$ cat src/rtl/mas16b_prog_loader_if.sv
// Byte-stream handshake into the program loader: a byte moves on a cycle
// with byte_valid and byte_ready both high; the high byte of each word goes first.
interface mas16b_prog_loader_if;
  logic [7:0] byte_in;
  logic       byte_valid;
  logic       byte_ready;

  modport master (output byte_in, output byte_valid, input byte_ready);
  modport slave  (input byte_in, input byte_valid, output byte_ready);
endinterface

$ cat src/rtl/mas16b_prog_loader.sv
// Buffers a byte-streamed program up to END_INSTR, then clocks it into the CPU program port.
// Outputs are registered (1 cycle behind the state decision); byte_ready is high only while receiving.
module mas16b_prog_loader #(
  parameter int          MAX_WORDS = 32,
  parameter logic [15:0] END_INSTR = 16'hF000
) (
  input  logic                       clk,
  input  logic                       rstz,
  input  logic                       start,
  mas16b_prog_loader_if.slave        bs,
  output logic [15:0]                pg_instr,
  output logic                       pg,
  output logic                       cpu_rstz,
  output logic                       busy,
  output logic                       done,
  output logic                       err,
  output logic [$clog2(MAX_WORDS):0] word_count
);

  localparam int AW = $clog2(MAX_WORDS);
  localparam int CW = AW + 1;

  typedef enum logic [2:0] {IDLE, RECV, PRE_RST, STREAM, POST_RST, DONE, ERR} state_t;

  state_t         state, nxt;
  logic           phase, phase_nxt;
  logic [7:0]     hi, hi_nxt;
  logic [CW-1:0]  rd_idx, rd_nxt;
  logic [CW-1:0]  wc_nxt;
  logic [15:0]    word;
  logic           wr_en;
  logic [AW-1:0]  rd_addr;
  logic [15:0]    instr_nxt;
  logic           pg_nxt, cpu_rstz_nxt, ready_nxt, busy_nxt, done_nxt, err_nxt;
  logic           byte_ready_q;
  logic [15:0]    buffer [MAX_WORDS];

  assign bs.byte_ready = byte_ready_q;
  assign word          = {hi, bs.byte_in};
  assign rd_addr       = (state == STREAM) ? rd_idx[AW-1:0] : '0;

  always_comb begin
    nxt       = state;
    phase_nxt = phase;
    hi_nxt    = hi;
    rd_nxt    = rd_idx;
    wc_nxt    = word_count;
    wr_en     = 1'b0;
    case (state)
      IDLE, DONE, ERR: begin
        if (start) begin
          nxt       = RECV;
          wc_nxt    = '0;
          phase_nxt = 1'b0;
        end
      end
      RECV: begin
        if (bs.byte_valid && byte_ready_q) begin
          if (!phase) begin
            hi_nxt    = bs.byte_in;
            phase_nxt = 1'b1;
          end else begin
            phase_nxt = 1'b0;
            // The end marker always fits: overflow is only declared for non-marker words.
            if (word == END_INSTR) begin
              wr_en  = 1'b1;
              wc_nxt = word_count + CW'(1);
              nxt    = PRE_RST;
            end else if (word_count == CW'(MAX_WORDS - 1)) begin
              nxt = ERR;
            end else begin
              wr_en  = 1'b1;
              wc_nxt = word_count + CW'(1);
            end
          end
        end
      end
      PRE_RST: begin
        nxt    = STREAM;
        rd_nxt = CW'(1);
      end
      STREAM: begin
        if (rd_idx == word_count) nxt = POST_RST;
        else                      rd_nxt = rd_idx + CW'(1);
      end
      POST_RST: nxt = DONE;
      default:  nxt = IDLE;
    endcase

    // Outputs are decoded from the next state so they appear on the entering edge.
    instr_nxt    = (nxt == STREAM) ? buffer[rd_addr] : 16'h0000;
    pg_nxt       = !(nxt == POST_RST || nxt == DONE);
    cpu_rstz_nxt = (nxt == STREAM) || (nxt == DONE);
    ready_nxt    = (nxt == RECV);
    busy_nxt     = (nxt == RECV) || (nxt == PRE_RST) || (nxt == STREAM) || (nxt == POST_RST);
    done_nxt     = (nxt == DONE);
    err_nxt      = (nxt == ERR);
  end

  always_ff @(posedge clk or posedge rstz) begin
    if (rstz) begin
      state        <= IDLE;
      phase        <= 1'b0;
      hi           <= 8'h00;
      rd_idx       <= '0;
      word_count   <= '0;
      pg_instr     <= 16'h0000;
      pg           <= 1'b1;
      cpu_rstz     <= 1'b0;
      byte_ready_q <= 1'b0;
      busy         <= 1'b0;
      done         <= 1'b0;
      err          <= 1'b0;
    end else begin
      state        <= nxt;
      phase        <= phase_nxt;
      hi           <= hi_nxt;
      rd_idx       <= rd_nxt;
      word_count   <= wc_nxt;
      pg_instr     <= instr_nxt;
      pg           <= pg_nxt;
      cpu_rstz     <= cpu_rstz_nxt;
      byte_ready_q <= ready_nxt;
      busy         <= busy_nxt;
      done         <= done_nxt;
      err          <= err_nxt;
    end
  end

  // Program memory keeps its contents across reset and restart; word_count marks what is valid.
  always_ff @(posedge clk) begin
    if (wr_en) buffer[word_count[AW-1:0]] <= word;
  end

endmodule

$ cat src/flat_wrapper.sv
// flat-port wrapper written by rule: the top's interface ports become plain ports
module mas16b_prog_loader_flat 
#(
  parameter int          MAX_WORDS = 32,
  parameter logic [15:0] END_INSTR = 16'hF000
)
  (clk, rstz, start, pg_instr, pg, cpu_rstz, busy, done, err, word_count, bs_byte_in, bs_byte_valid, bs_byte_ready);
  mas16b_prog_loader_if bs_i ();
  input  logic clk;
  input  logic rstz;
  input  logic start;
  output logic [15:0] pg_instr;
  output logic pg;
  output logic cpu_rstz;
  output logic busy;
  output logic done;
  output logic err;
  output logic [$clog2(MAX_WORDS):0] word_count;
  input wire logic [$bits(bs_i.byte_in)-1:0] bs_byte_in;
  input wire logic [$bits(bs_i.byte_valid)-1:0] bs_byte_valid;
  output wire logic [$bits(bs_i.byte_ready)-1:0] bs_byte_ready;
  assign bs_i.byte_in = bs_byte_in;
  assign bs_i.byte_valid = bs_byte_valid;
  assign bs_byte_ready = bs_i.byte_ready;
  mas16b_prog_loader #(.MAX_WORDS(MAX_WORDS), .END_INSTR(END_INSTR)) u_core (.clk(clk), .rstz(rstz), .start(start), .bs(bs_i), .pg_instr(pg_instr), .pg(pg), .cpu_rstz(cpu_rstz), .busy(busy), .done(done), .err(err), .word_count(word_count));
endmodule
$ cat config.mk
export PLATFORM = asap7
export DESIGN_NAME = mas16b_prog_loader_flat
export DESIGN_NICKNAME = d
export VERILOG_FILES = /design/src/rtl/mas16b_prog_loader_if.sv /design/src/rtl/mas16b_prog_loader.sv /design/src/flat_wrapper.sv
export SDC_FILE = /design/constraint.sdc
export NUM_CORES = 1
export LEC_CHECK = 0
export BUFFER_PORTS_ARGS = -buffer_cell BUFx2_ASAP7_75t_R
export CORE_MARGIN = 1
export CORE_UTILIZATION = 50
export CORNER = TC
export CTS_CLUSTER_SIZE = 24
export DETAILED_ROUTE_END_ITERATION = 10
export HOLD_SLACK_MARGIN = 12.0
export PLACE_DENSITY = 0.77
export SYNTH_ARGS = -nofsm -noshare
export SYNTH_HDL_FRONTEND = slang
export SYNTH_SLANG_ARGS = --single-unit
$ cat constraint.sdc
# times in ps, capacitances in fF
create_clock -name clk -period 415 [get_ports clk]
set_input_delay 83 -clock clk [delete_from_list [all_inputs] [get_ports clk]]
set_output_delay 83 -clock clk [all_outputs]
set_load 1 [all_outputs]
==> Word-level counts from Yosys, hierarchy flattened <==
Memory sizes are Yosys's and may differ from the RTL's.
Cells that the tools add are included.
{ "word_totals": {"memories": 1, "in_bits": 12, "output_inout_bits": 28, "mem_bits_ro": 0, "latch_bits": 0, "word_cells": 79, "ff_bits": 46, "mem_bits_rw": 512} }
{ "op_classes": {"n_shift": 0, "bitwise": 1, "eq_ne": 20, "n_mul": 0, "muxes": 28, "addsub": 2, "div": 0, "magnitude_cmp": 0, "reduce_logical": 15} }
{ "memory_table": {"columns": ["memory", "words", "width", "rd", "rd_ports_with_merged_regs", "wr", "line_no", "rtl"], "rows": [
  ["u_core.buffer", 32, 16, 1, 0, 1, "mas16b_prog_loader.sv:36", "logic [15:0] buffer [MAX_WORDS];"]
]} }
{ "op_table": {"columns": ["op", "n"], "rows": [
  ["6-bit two-way mux", 6],
  ["6-bit one-hot mux with 2 select lines", 2],
  ["3-bit equality test (second input constant)", 6],
  ["3-bit two-way mux", 6],
  ["16-bit equality test (second input constant)", 1],
  ["16-bit two-way mux", 1],
  ["3-bit one-hot mux with 5 select lines", 1],
  ["6-bit by 1-bit adder with 6-bit output (second input constant)", 2],
  ["3-bit by 2-bit equality test with 1-bit output (second input constant)", 4],
  ["1-bit two-way mux", 10],
  ["3-bit by 1-bit equality test with 1-bit output (second input constant)", 2],
  ["6-bit by 5-bit equality test with 1-bit output (second input constant)", 1],
  ["6-bit equality test", 1],
  ["3-bit AND reduction", 2],
  ["1-bit logical OR", 5],
  ["5-bit two-way mux", 1],
  ["5-bit AND reduction", 1],
  ["2-bit by 1-bit != test with 1-bit output (second input constant)", 2],
  ["2-bit != test (second input constant)", 2],
  ["2-bit nonzero test", 2],
  ["3-bit logical NOT", 1],
  ["3-bit by 2-bit != test with 1-bit output (second input constant)", 1],
  ["3-bit OR reduction", 1],
  ["1-bit one-hot mux with 2 select lines", 1],
  ["other kinds (4)", 4]
]} }

==> Depth between registers and ports, before layout <==
Gate-level depths: netlist of run 1.
{ "logic_depth": {"depth_word": 10, "mapped_depth": 12, "depth_no_buf": 7} }

==> Worst setup path after synthesis of run 1 <==
No wires, ideal clock.
{ "synth_timing": {"path_type": "input-to-reg", "start": "input port start", "end": "memory u_core.buffer[12][7]", "slack_ps": 42.9, "stages": 11, "n_path_buf": 5, "t_arrival_ps": 354.2, "required_ps": 397.0, "path_cell_list": "BUFx2 NAND2x1 OR3x1 AND3x1 BUFx2 BUFx2 OR3x1 BUFx3 BUFx6f NAND2x1 OA21x2"} }
{ "synth_lines": {"columns": ["element", "line_no", "rtl"], "rows": [
  ["start, declared", "flat_wrapper.sv:11", "input logic start;"],
  ["end, declared", "mas16b_prog_loader.sv:36", null]
]} }

==> Final worst setup path of run 1 <==
{ "layout_timing": {"start": "register u_core.state[0]", "end": "memory u_core.buffer[17][12]"} }
{ "layout_via": {"elab_chain_len": 4} }
{ "layout_lines": {"columns": ["element", "line_no", "rtl"], "rows": [
  ["start, declared", "mas16b_prog_loader.sv:25", "state_t state, nxt;"],
  ["start signal, assigned", "mas16b_prog_loader.sv:115", "state <= nxt;"],
  ["3-bit by 1-bit equality test with 1-bit output", "mas16b_prog_loader.sv:49", "case (state)"],
  ["1-bit two-way mux", "mas16b_prog_loader.sv:49", null],
  ["1-bit two-way mux", "mas16b_prog_loader.sv:132", "if (wr_en) buffer[word_count[AW-1:0]] <= word;"],
  ["1-bit two-way mux (not written as such)", "mas16b_prog_loader.sv:132", null]
]} }
No other way between the ends.

==> metrics.md, run 1 <==
| Metric | Value |
|---|---|
| Status | `finished clean` |
| CORE AREA | `790 um^2` |
| Setup Total Neg Slack | `0 ps` |
| Clock Latency Late Sink | `105 ps` |
| Die area | `912 um^2` |
| Synth top area share | `37.6%` |
| Cell taking the most area after synthesis | `DFFHQNx1` |
| First-pass DRT Iterations | `6` |
| CP startpoint kind | `flop` |
| Worst Skew | `12.2 ps` |
| Final Hold Fails | `0` |
| Die height | `30.2 um` |
| Max-cap violations | `0` |
| Primary FF master, synth | `DFFHQNx1` |
| First-pass GRT wire length | `13300 um` |
| Worst setup margin | `11.2 ps` |
| Final setup violation count | `0` |
| CP max FO | `19` |
| Grt peak-use layer | `M2` |
| DRC Markers | `0` |
| Synth async-reset ratio | `8.24%` |
| Dpl ws | `2.34 ps` |
| Fin nets | `2888` |
| Critical path data arrival time | `484 ps` |
| TritonCTS Buffers | `30` |
| I/O Pins | `40` |
| M2 usage | `26.9%` |
| Ant diodes | `0` |
| IO buf count | `39` |
| Longest Clk Path Bufs | `3` |
| Pin count of the biggest net entering global routing | `98` |
| Worst min path class | `in -> reg` |
| CTS clk-pin slew, worst paths | `19 ps` |
| GRT M3 Usage | `24.2%` |
| Most numerous cell in the Yosys netlist | `DFFHQNx1` |
| Fill cells | `3691` |
| Starting Density | `50.3%` |
| GRT Util Overall | `11.3%` |
| Clock sinks | `558` |
| HPWL Detailed | `5800 um` |
| Area Overhead vs Synth | `3.85%` |
| CTS Root Cell | `BUFx8` |
| Cells after DPL | `3101` |
| Routing usage on M4 | `2.11%` |
| H-tree depth | `1` |
| Least-Margin Pin Slew | `199 ps` |
| Syn Inst Count | `2932` |
| Req. time, crit path | `495 ps` |
| Routed vias/inst | `8.51` |
| Post-Syn Area per Cell | `0.136 um^2` |
| Max Slew Vio Count | `0` |
| Pleak | `378 nW` |
| Final std cells w/o fill | `3161` |
| Syn Std Cell Area | `397 um^2` |
| Slew margin rel. | `37.9%` |
| Initial DRC count | `650` |
| Routed vias | `26900` |
| Register area share after synthesis | `41.9%` |
| Avg WL per Cell | `2.75 um` |
| RSZ-0062 raised after global routing | `false` |
| Share of layout cells above drive strength 1 | `37.3%` |
| Gpl congestion | `0.583` |
| Synth area leaders | `DFFHQNx1 38%, OA21x2 11%, NAND2x1 9.2%, AND2x2 7.5%, AOI21x1 5.2%` |
| Total global routing overflow | `0` |
| YS warnings | `1` |
| Final period utilization | `97.3%` |
| Setup crit end kind | `flop` |
| Unique masters post-synth | `39` |
| Post-DRT Antenna Nets | `0` |
| Die W | `30.2 um` |
| Post-layout minimum cycle time | `404 ps` |
| TritonCTS clock tree | `built` |
| Row count | `104` |
| Worst IR Drop VDD | `6990 uV` |
| Pwr Density | `16200 nW/um^2` |
| WL final | `8680 um` |
| Crit Path Class | `reg -> reg` |
| Max Fclk | `2480 MHz` |
| Synth Register Bits | `558` |
| Total power | `6.68 mW` |
| Post-CTS Resized | `0` |
| Hold slack | `18.7 ps` |
| Synth cell count leaders | `512 x DFFHQNx1, 422 x OA21x2, 419 x NAND2x1, 339 x AND2x2, 203 x BUFx2` |
| Vias in the first global route | `24300` |
[metrics by stage]
stage,area (um^2),utilization (%)
final,413,52.2
after global routing,413,52.2
after CTS,412,52.2
after detailed placement,399,50.5
after global placement,399,50.5
after floorplan,399,-
[timing repair]
action / CTS / global route
setup buffers: 0 / 2
endpoints found under the hold margin: 17 / 0
hold buffers: 2 / 0
endpoints found under the setup margin: 0 / 10
[final timing paths]
path | cells after the start | slack (ps) | end | startpoint
max in group asynchronous | 5 | 290 | u_core.word_count[3] | rstz
worst max register to register | 9 | 11 | u_core.buffer[17][12] | u_core.state[0]
worst max-delay path | 9 | 11 | u_core.buffer[17][12] | u_core.state[0]
worst min-delay path | 2 | 19 | u_core.state[0] | start
worst min register to register | 1 | 62 | u_core.phase | u_core.phase
min in group asynchronous | 4 | 25 | u_core.cpu_rstz | rstz
[registers in the layout, indices dropped and copies added (netlist names)]
name / count
u_core.pg: 1
u_core.rd_idx: 6
u_core.cpu_rstz: 1
u_core.busy: 1
u_core.state: 3
u_core.err: 1
u_core.bs.byte_ready: 1
u_core.buffer: 512
u_core.hi: 8
u_core.word_count: 6
u_core.phase: 1
u_core.pg_instr: 16
u_core.done: 1
[logic make-up (layout without fill, tap and decap cells)]
| logic type | after synthesis | after routing | share of synthesized area, % |
|---|---|---|---|
| AOI/OAI and AO/OA | 952 | 952 | 26.9 |
| DFF | 558 | 558 | 41.9 |
| adders and majority gates | 1 | 1 | 0.0330 |
| xor gates and xnor gates | 9 | 9 | 0.363 |
| and+or+nand+nor | 1025 | 1025 | 23.2 |
| other | 1 | 46 | 0.0110 |
| buffers and inverters | 386 | 309 | 7.60 |
[power by group]
| group | switching (mW) | internal [mW] |
|---|---|---|
| Combinational | 1.18 | 1.28 |
| Sequential | 0.394 | 2.60 |
| Clock | 0.566 | 0.657 |
[worst max-delay path, cell delays in order (launching register included)]
cell and delay, ps:
DFFASRHQNx1 77, BUFx3 33, INVx2 21, AND5x1 51, OA31x2 45, BUFx6f 30, OR2x2 31, BUFx6f 29
NOR3x1 31, AOI21x1 19
[final cells by class]
class / count / area [um^2] / share of cell area (%)
Tie cell: 46 / 2.01 / 0.487
Tap cell: 261 / 7.61 / 1.84
Sequential cell: 558 / 167 / 40.4
Clock buffer: 48 / 12.8 / 3.10
Inverter: 77 / 3.43 / 0.830
Timing Repair Buffer: 176 / 18.7 / 4.53
Clock inverter: 8 / 0.977 / 0.237
Multi-Input combinational cell: 1987 / 201 / 48.6
[cell usage in the layout (no fill, tap or decap), types with 63 or more instances in the layout]
| master | Yosys | final |
|---|---|---|
| NAND2x1 | 419 | 419 |
| AOI21x1 | 178 | 178 |
| OR3x1 | 68 | 68 |
| BUFx6f | 37 | 63 |
| AND2x2 | 339 | 339 |
| OA21x2 | 422 | 422 |
| AO21x1 | 105 | 105 |
| DFFHQNx1 | 512 | 512 |
| AO221x1 | 81 | 81 |
| INVx1 | 76 | 73 |
| AND4x1 | 67 | 67 |
| BUFx3 | 64 | 70 |
[layer usage]
metal  up-vias  wire length [um]  part of all wire [%]
M6           0                 3                 0.035
M3        1774              4400                    51
M4         122               992                    11
M7           -                 0                     0
M1        9946                 -                     -
M5           2               159                   1.8
M2       15100              3130                    36
Note: power is estimated with default switching activity, not from simulation.
==> run 2: changes to the inputs <==
CELL_PAD_IN_SITES_DETAIL_PLACEMENT = 1   (was not set)
CELL_PAD_IN_SITES_GLOBAL_PLACEMENT = 1   (was not set)
PLACE_DENSITY = 0.89   (was 0.77)
SLEW_MARGIN = 25   (was not set)
==> run 2 against run 1 <==
Final cell count is 0.35% lower. Critical path depth is 2 lower. Highest routed layer is now M5. Utilization is 0.11 points higher. Final area is 0.22% higher. Clock-buffer cell count is 4 higher. Clock skew is 0.20 ps higher. First-iteration DRC count is 23% higher.
==> metrics.md, run 2 (synthesis results as in run 1) <==
| Metric | Value |
|---|---|
| M4 routed wirelength | `966 um (was 992 um)` |
| Die W | `30.2 um (unchanged)` |
| Worst Skew | `12.4 ps (was 12.2 ps)` |
| CP max stage delay | `81 ps (was 77 ps)` |
| DRC Markers | `0 (unchanged)` |
| IO buf count | `39 (unchanged)` |
| Critical Path End | `u_core.pg_instr[6] (was u_core.buffer[17][12])` |
| Slew margin rel. | `20.8% (was 37.9%)` |
| Multi-input logic area | `201 um^2 (about the same)` |
| TritonCTS clock tree | `built (unchanged)` |
| Routed vias/inst | `8.54 (was 8.51)` |
| Longest Clk Path Bufs | `3 (unchanged)` |
| Clock Latency Late Sink | `105 ps (about the same)` |
| FF-to-FF path depth | `7 (was 9)` |
| R2r setup slk | `8 ps (was 11 ps)` |
| Final period utilization | `98.2% (was 97.3%)` |
| Most frequent cells in the layout | `512 x DFFHQNx1, 422 x OA21x2, 419 x NAND2x1, 337 x AND2x2, 178 x AOI21x1 (was 512 x DFFHQNx1, 422 x OA21x2, 419 x NAND2x1, 339 x AND2x2, 178 x AOI21x1)` |
| Routed vias | `26900 (about the same)` |
| Gpl congestion | `0.592 (was 0.583)` |
| CTS Root Cell | `BUFx8 (unchanged)` |
| GRT Util Overall | `12.0% (was 11.3%)` |
| Final setup violation count | `0 (unchanged)` |
| CTS clk-pin slew, worst paths | `19 ps (about the same)` |
| TritonCTS Buffers | `30 (unchanged)` |
| Pin count of the biggest net entering global routing | `123 (was 98)` |
| Pleak | `380 nW (was 378 nW)` |
| Share of layout cells above drive strength 1 | `37.1% (was 37.3%)` |
| WL final | `9290 um (was 8680 um)` |
| Initial DRC count | `801 (was 650)` |
| WL M3 | `4730 um (was 4400 um)` |
| Avg WL per Cell | `2.95 um (was 2.75 um)` |
| Pwr Density | `16400 nW/um^2 (was 16200 nW/um^2)` |
| Fin nets | `2877 (was 2888)` |
| Critical path data arrival time | `488 ps (was 484 ps)` |
| Die area | `912 um^2 (unchanged)` |
| Status | `finished clean (unchanged)` |
| First-pass GRT wire length | `14000 um (was 13300 um)` |
| Req. time, crit path | `495 ps (about the same)` |
| CORE AREA | `790 um^2 (unchanged)` |
| Die height | `30.2 um (unchanged)` |
| CP startpoint kind | `flop (unchanged)` |
| Worst r2r src | `u_core.rd_idx[0] (was u_core.state[0])` |
| Worst IR Drop VDD | `6370 uV (was 6990 uV)` |
| Final Hold Fails | `0 (unchanged)` |
| Worst min path class | `in -> reg (unchanged)` |
| Max Fclk | `2450 MHz (was 2480 MHz)` |
| R2r endpoint | `u_core.pg_instr[6] (was u_core.buffer[17][12])` |
| Crit path max-delay family | `simple AND/OR/NAND/NOR gates (unchanged)` |
| Fill cells | `4916 (was 3691)` |
| CP startpoint | `u_core.rd_idx[0] (was u_core.state[0])` |
| Number of flip-flops in the largest register | `512 (unchanged)` |
| Post-layout minimum cycle time | `407 ps (was 404 ps)` |
| Post-DRT Antenna Nets | `0 (unchanged)` |
| Cell Chain, Critical Path | `BUFx10, AND2x2, OR4x1, OAI22x1, AO221x1, OR4x1, AO221x1 (was BUFx3, INVx2, AND5x1, OA31x2, BUFx6f, OR2x2, BUFx6f, NOR3x1, AOI21x1)` |
| Clock sinks | `558 (unchanged)` |
| Dpl ws | `10.5 ps (was 2.34 ps)` |
| Setup crit end kind | `flop (unchanged)` |
| Most common cell after layout, fill and taps aside | `DFFHQNx1 (unchanged)` |
| Worst path slowest cell | `DFFASRHQNx1 (unchanged)` |
| H-tree depth | `1 (unchanged)` |
| Worst setup margin | `7.53 ps (was 11.2 ps)` |
| M2 WL | `3430 um (was 3130 um)` |
| I/O Pins | `40 (unchanged)` |
| Buffers and inverters on the worst path | `1 (was 4)` |
| Max-cap violations | `0 (unchanged)` |
| Worst path depth | `7 (was 9)` |
| Setup Total Neg Slack | `0 ps (unchanged)` |
| Ant diodes | `0 (unchanged)` |
| Total global routing overflow | `0 (unchanged)` |
| Sequential cell area | `167 um^2 (unchanged)` |
| HPWL Detailed | `6160 um (was 5800 um)` |
| RSZ-0062 raised after global routing | `false (unchanged)` |
| Max Slew Vio Count | `0 (unchanged)` |
| Area Overhead vs Synth | `4.07% (was 3.85%)` |
| Vias in the first global route | `25100 (was 24300)` |
| Starting Density | `50.3% (unchanged)` |
| Row count | `104 (unchanged)` |
| Least-Margin Pin Slew | `254 ps (was 199 ps)` |
| CP max FO | `122 (was 19)` |
| First-pass DRT Iterations | `4 (was 6)` |
| Min-Delay Startpoint | `start (unchanged)` |
| Crit Path Class | `reg -> reg (unchanged)` |
-- run 2: how the worst min path moves through the flow --
stage                                  to  cells after the start
after CTS                 u_core.state[0]                      2
after detailed placement     u_core.phase                      1
final                     u_core.state[0]                      2
after global placement       u_core.phase                      1
after floorplan              u_core.phase                      1
after global routing      u_core.state[0]                      2
-- run 2: cell type report --
cell class                 count  share of cell area, %
clock buffer                  52                   3.45
clock inverter                 4                  0.152
timing repair buffer         165                   4.40
sequential                   558                   40.3
tie                           46                  0.486
tap                          261                   1.84
inverter                      77                  0.828
multi-input combinational   1987                   48.5
-- run 2: routing by layer --
metal	share of wire (%)	GRT usage (%)
M2	37	28.9
M4	10	2.13
M5	1.8	1.48
M3	51	25.6
M6	0	0
M7	0	0
-- run 2: power by group --
| part | internal [mW] | total, mW | switching, mW |
|---|---|---|---|
| Sequential | 2.60 | 3.00 | 0.403 |
| Combinational | 1.28 | 2.49 | 1.21 |
| Clock | 0.733 | 1.30 | 0.570 |
| Total | 4.62 | 6.80 | 2.18 |
-- run 2: repair_timing --
item                                    CTS  global route
hold buffers                              1             0
hold endpoints to repair                  4             0
gates cloned                              0             1
gates resized for setup                   0             9
setup buffers                             2             4
pin swaps                                 0             3
endpoints found under the setup margin    4            15
-- run 2: per-stage QoR --
step | power [mW] | std cells | cell area [um^2] | hold WS (ps) | utilization [%]
after detailed placement | 5.51 | 3086 | 397 | 63.9 | 50.3
after global routing | 6.97 | 3150 | 414 | 15.2 | 52.4
after CTS | 6.78 | 3145 | 413 | 13.3 | 52.2
final | 6.80 | 3150 | 414 | 19.2 | 52.4
after floorplan | 5.19 | 2977 | 399 | 59.7 | -
after global placement | 5.44 | 3086 | 397 | 63.0 | 50.3
==> run 3: changes to the inputs <==
clock period = 380 ps   (was 415 ps; I/O delays follow)
==> run 3 against run 2 <==
The flow now finishes with violations (setup timing). Via count grew 2.2%. Combinational power grew 14%. Register-to-register slack lost 21 ps. Final area grew 2.4%. Critical endpoint is now u_core.buffer[17][4]. Highest routed layer unchanged. Routed wire length grew 4.6%.
==> metrics.md, run 3 (synthesis results as in run 1) <==
| Metric | Value |
|---|---|
| Die area | `912 um^2 (unchanged)` |
| TritonCTS Buffers | `30 (unchanged)` |
| HPWL Detailed | `6450 um (was 6160 um)` |
| First-pass DRT Iterations | `4 (unchanged)` |
| Slew margin rel. | `35.1% (was 20.8%)` |
| Total global routing overflow | `0 (unchanged)` |
| Row count | `104 (unchanged)` |
| Longest Clk Path Bufs | `3 (unchanged)` |
| Avg WL per Cell | `2.99 um (was 2.95 um)` |
| Routed vias | `27500 (was 26900)` |
| Post-placement cell area | `405 um^2 (was 397 um^2)` |
| Routed vias/inst | `8.48 (was 8.54)` |
| WL final | `9710 um (was 9290 um)` |
| Pwr Density | `17600 nW/um^2 (was 16400 nW/um^2)` |
| Gpl congestion | `0.586 (was 0.592)` |
| Max Fclk | `2540 MHz (was 2450 MHz)` |
| M4 routed wirelength | `1120 um (was 966 um)` |
| Fill cells | `4943 (was 4916)` |
| Final period utilization | `104% (was 98.2%)` |
| Hold slack | `21.8 ps (was 19.2 ps)` |
| DRC Markers | `0 (unchanged)` |
| Crit Path Class | `reg -> reg (unchanged)` |
| Design area | `424 um^2 (was 414 um^2)` |
| Worst r2r src | `u_core.state[2] (was u_core.rd_idx[0])` |
| Final Hold Fails | `0 (unchanged)` |
| Area Overhead vs Synth | `6.56% (was 4.07%)` |
| CP startpoint kind | `flop (unchanged)` |
| RSZ-0062 raised after global routing | `true (was false)` |
| Req. time, crit path | `467 ps (was 495 ps)` |
| CP startpoint | `u_core.state[2] (was u_core.rd_idx[0])` |
| Most common cell after layout, fill and taps aside | `DFFHQNx1 (unchanged)` |
| Fin nets | `2972 (was 2877)` |
| Cells after DPL | `3171 (was 3086)` |
| Ant diodes | `0 (unchanged)` |
| WL M3 | `4970 um (was 4730 um)` |
| Die height | `30.2 um (unchanged)` |
| Final std cells w/o fill | `3245 (was 3150)` |
| Status | `complete, but fails checks (was finished clean)` |
| Seq pwr share | `44.1% (was 44.2%)` |
| Share of layout cells above drive strength 1 | `40.1% (was 37.1%)` |
| Critical path data arrival time | `481 ps (was 488 ps)` |
| Max Slew Vio Count | `0 (unchanged)` |
| TritonCTS clock tree | `built (unchanged)` |
| CTS clk-pin slew, worst paths | `19 ps (about the same)` |
| Number of flip-flops in the largest register | `512 (unchanged)` |
| CORE AREA | `790 um^2 (unchanged)` |
| Post-DRT Antenna Nets | `0 (unchanged)` |
| Gate power share | `38.1% (was 36.6%)` |
| Setup crit end kind | `flop (unchanged)` |
| Initial DRC count | `800 (was 801)` |
| H-tree depth | `1 (unchanged)` |
| I/O Pins | `40 (unchanged)` |
| Worst Skew | `13.4 ps (was 12.4 ps)` |
| Post-layout minimum cycle time | `394 ps (was 407 ps)` |
| Internal Pwr Total | `5.01 mW (was 4.62 mW)` |
| CTS Root Cell | `BUFx8 (unchanged)` |
| Die W | `30.2 um (unchanged)` |
| Pin count of the biggest net entering global routing | `66 (was 123)` |
| Worst IR Drop VDD | `6190 uV (was 6370 uV)` |
| Worst min path class | `in -> async (was in -> reg)` |
| M2 WL | `3480 um (was 3430 um)` |
| FF-to-FF path depth | `9 (was 7)` |
| Final setup violation count | `70 (was 0)` |
| First-pass GRT wire length | `14700 um (was 14000 um)` |
| Starting Density | `50.3% (unchanged)` |
| Least-Margin Pin Slew | `208 ps (was 254 ps)` |
| Max-cap violations | `0 (unchanged)` |
| Clock Latency Late Sink | `107 ps (was 105 ps)` |
| Switching pwr | `2.43 mW (was 2.18 mW)` |
| GRT Util Overall | `12.6% (was 12.0%)` |
| Most frequent cells in the layout | `512 x DFFHQNx1, 423 x OA21x2, 405 x NAND2x1, 338 x AND2x2, 178 x AOI21x1 (was 512 x DFFHQNx1, 422 x OA21x2, 419 x NAND2x1, 337 x AND2x2, 178 x AOI21x1)` |
| Worst setup margin | `-13.6 ps (was 7.53 ps)` |
| Clock power share | `17.7% (was 19.2%)` |
| IO buf count | `39 (unchanged)` |
| Vias in the first global route | `25900 (was 25100)` |
| Failing checks | `setup timing` |
| Clock sinks | `558 (unchanged)` |
| Pleak | `402 nW (was 380 nW)` |
| Switching Fraction | `32.7% (was 32.1%)` |
| CP max FO | `26 (was 122)` |
[run 3: power groups by stage]
stage	clock network (mW)	registers [mW]	logic, mW
floorplan	0	3.27	2.40
global placement	0	3.32	2.68
detailed placement	0	3.34	2.74
CTS	1.32	3.28	2.78
global route	1.37	3.31	2.94
finish	1.32	3.28	2.83
[run 3: cell type report]
cell class / instances / area (um^2) / share of cell area, %
repair buffers: 259 / 27.9 / 6.60
multi-input cells: 1988 / 202 / 47.8
well taps: 261 / 7.61 / 1.80
tie cells: 46 / 2.01 / 0.475
flip-flops and latches: 558 / 167 / 39.4
clock buffers: 50 / 12.6 / 2.96
inverters: 77 / 3.46 / 0.816
clock inverters: 6 / 0.889 / 0.210
[run 3: final timing paths]
check | to | slack (ps)
hold reg to reg | u_core.phase | 64
setup reg to reg | u_core.buffer[17][4] | -14
max in group asynchronous | u_core.word_count[4] | 248
setup / recovery | u_core.buffer[17][4] | -14
hold / removal | u_core.done | 22
min in group clk | u_core.state[1] | 22
[run 3: routing by layer]
| metal | up-vias | share of wire (%) | track usage [%] |
|---|---|---|---|
| M1 | 10100 | - | - |
| M2 | 15500 | 36 | 30.2 |
| M3 | 1752 | 51 | 27.2 |
| M4 | 129 | 12 | 2.04 |
| M5 | 0 | 1.5 | 1.31 |
| M6 | 0 | 0 | 0.00694 |
| M7 | - | 0 | 0.00615 |
[run 3: metrics by stage]
| stage | utilization, % | setup slack [ps] | power (mW) | TNS [ps] |
|---|---|---|---|---|
| floorplan | - | 13.2 | 5.67 | 0 |
| global placement | 51.3 | -28.6 | 5.99 | -4045 |
| detailed placement | 51.3 | -31.3 | 6.07 | -5315 |
| CTS | 53.3 | -0.418 | 7.38 | -0.418 |
| global route | 53.6 | -14.7 | 7.62 | -514 |
| finish | 53.6 | -13.6 | 7.44 | -271 |
[run 3: timing repair]
action,4_1_cts,5_1_grt
setup buffers,11,5
endpoints found under the hold margin,18,0
resized for setup,13,44
endpoints found under the setup margin,66,232
gates cloned,5,0
hold buffers,2,0
[run 3: critical path: stages, from the launching register on]
cell	delay [ps]
DFFASRHQNx1	73
BUFx3	27
NAND2x1	16
OR5x1	51
AND3x2	29
BUFx6f	25
OR4x1	43
BUFx6f	26
NAND2x1	27
OA21x2	25
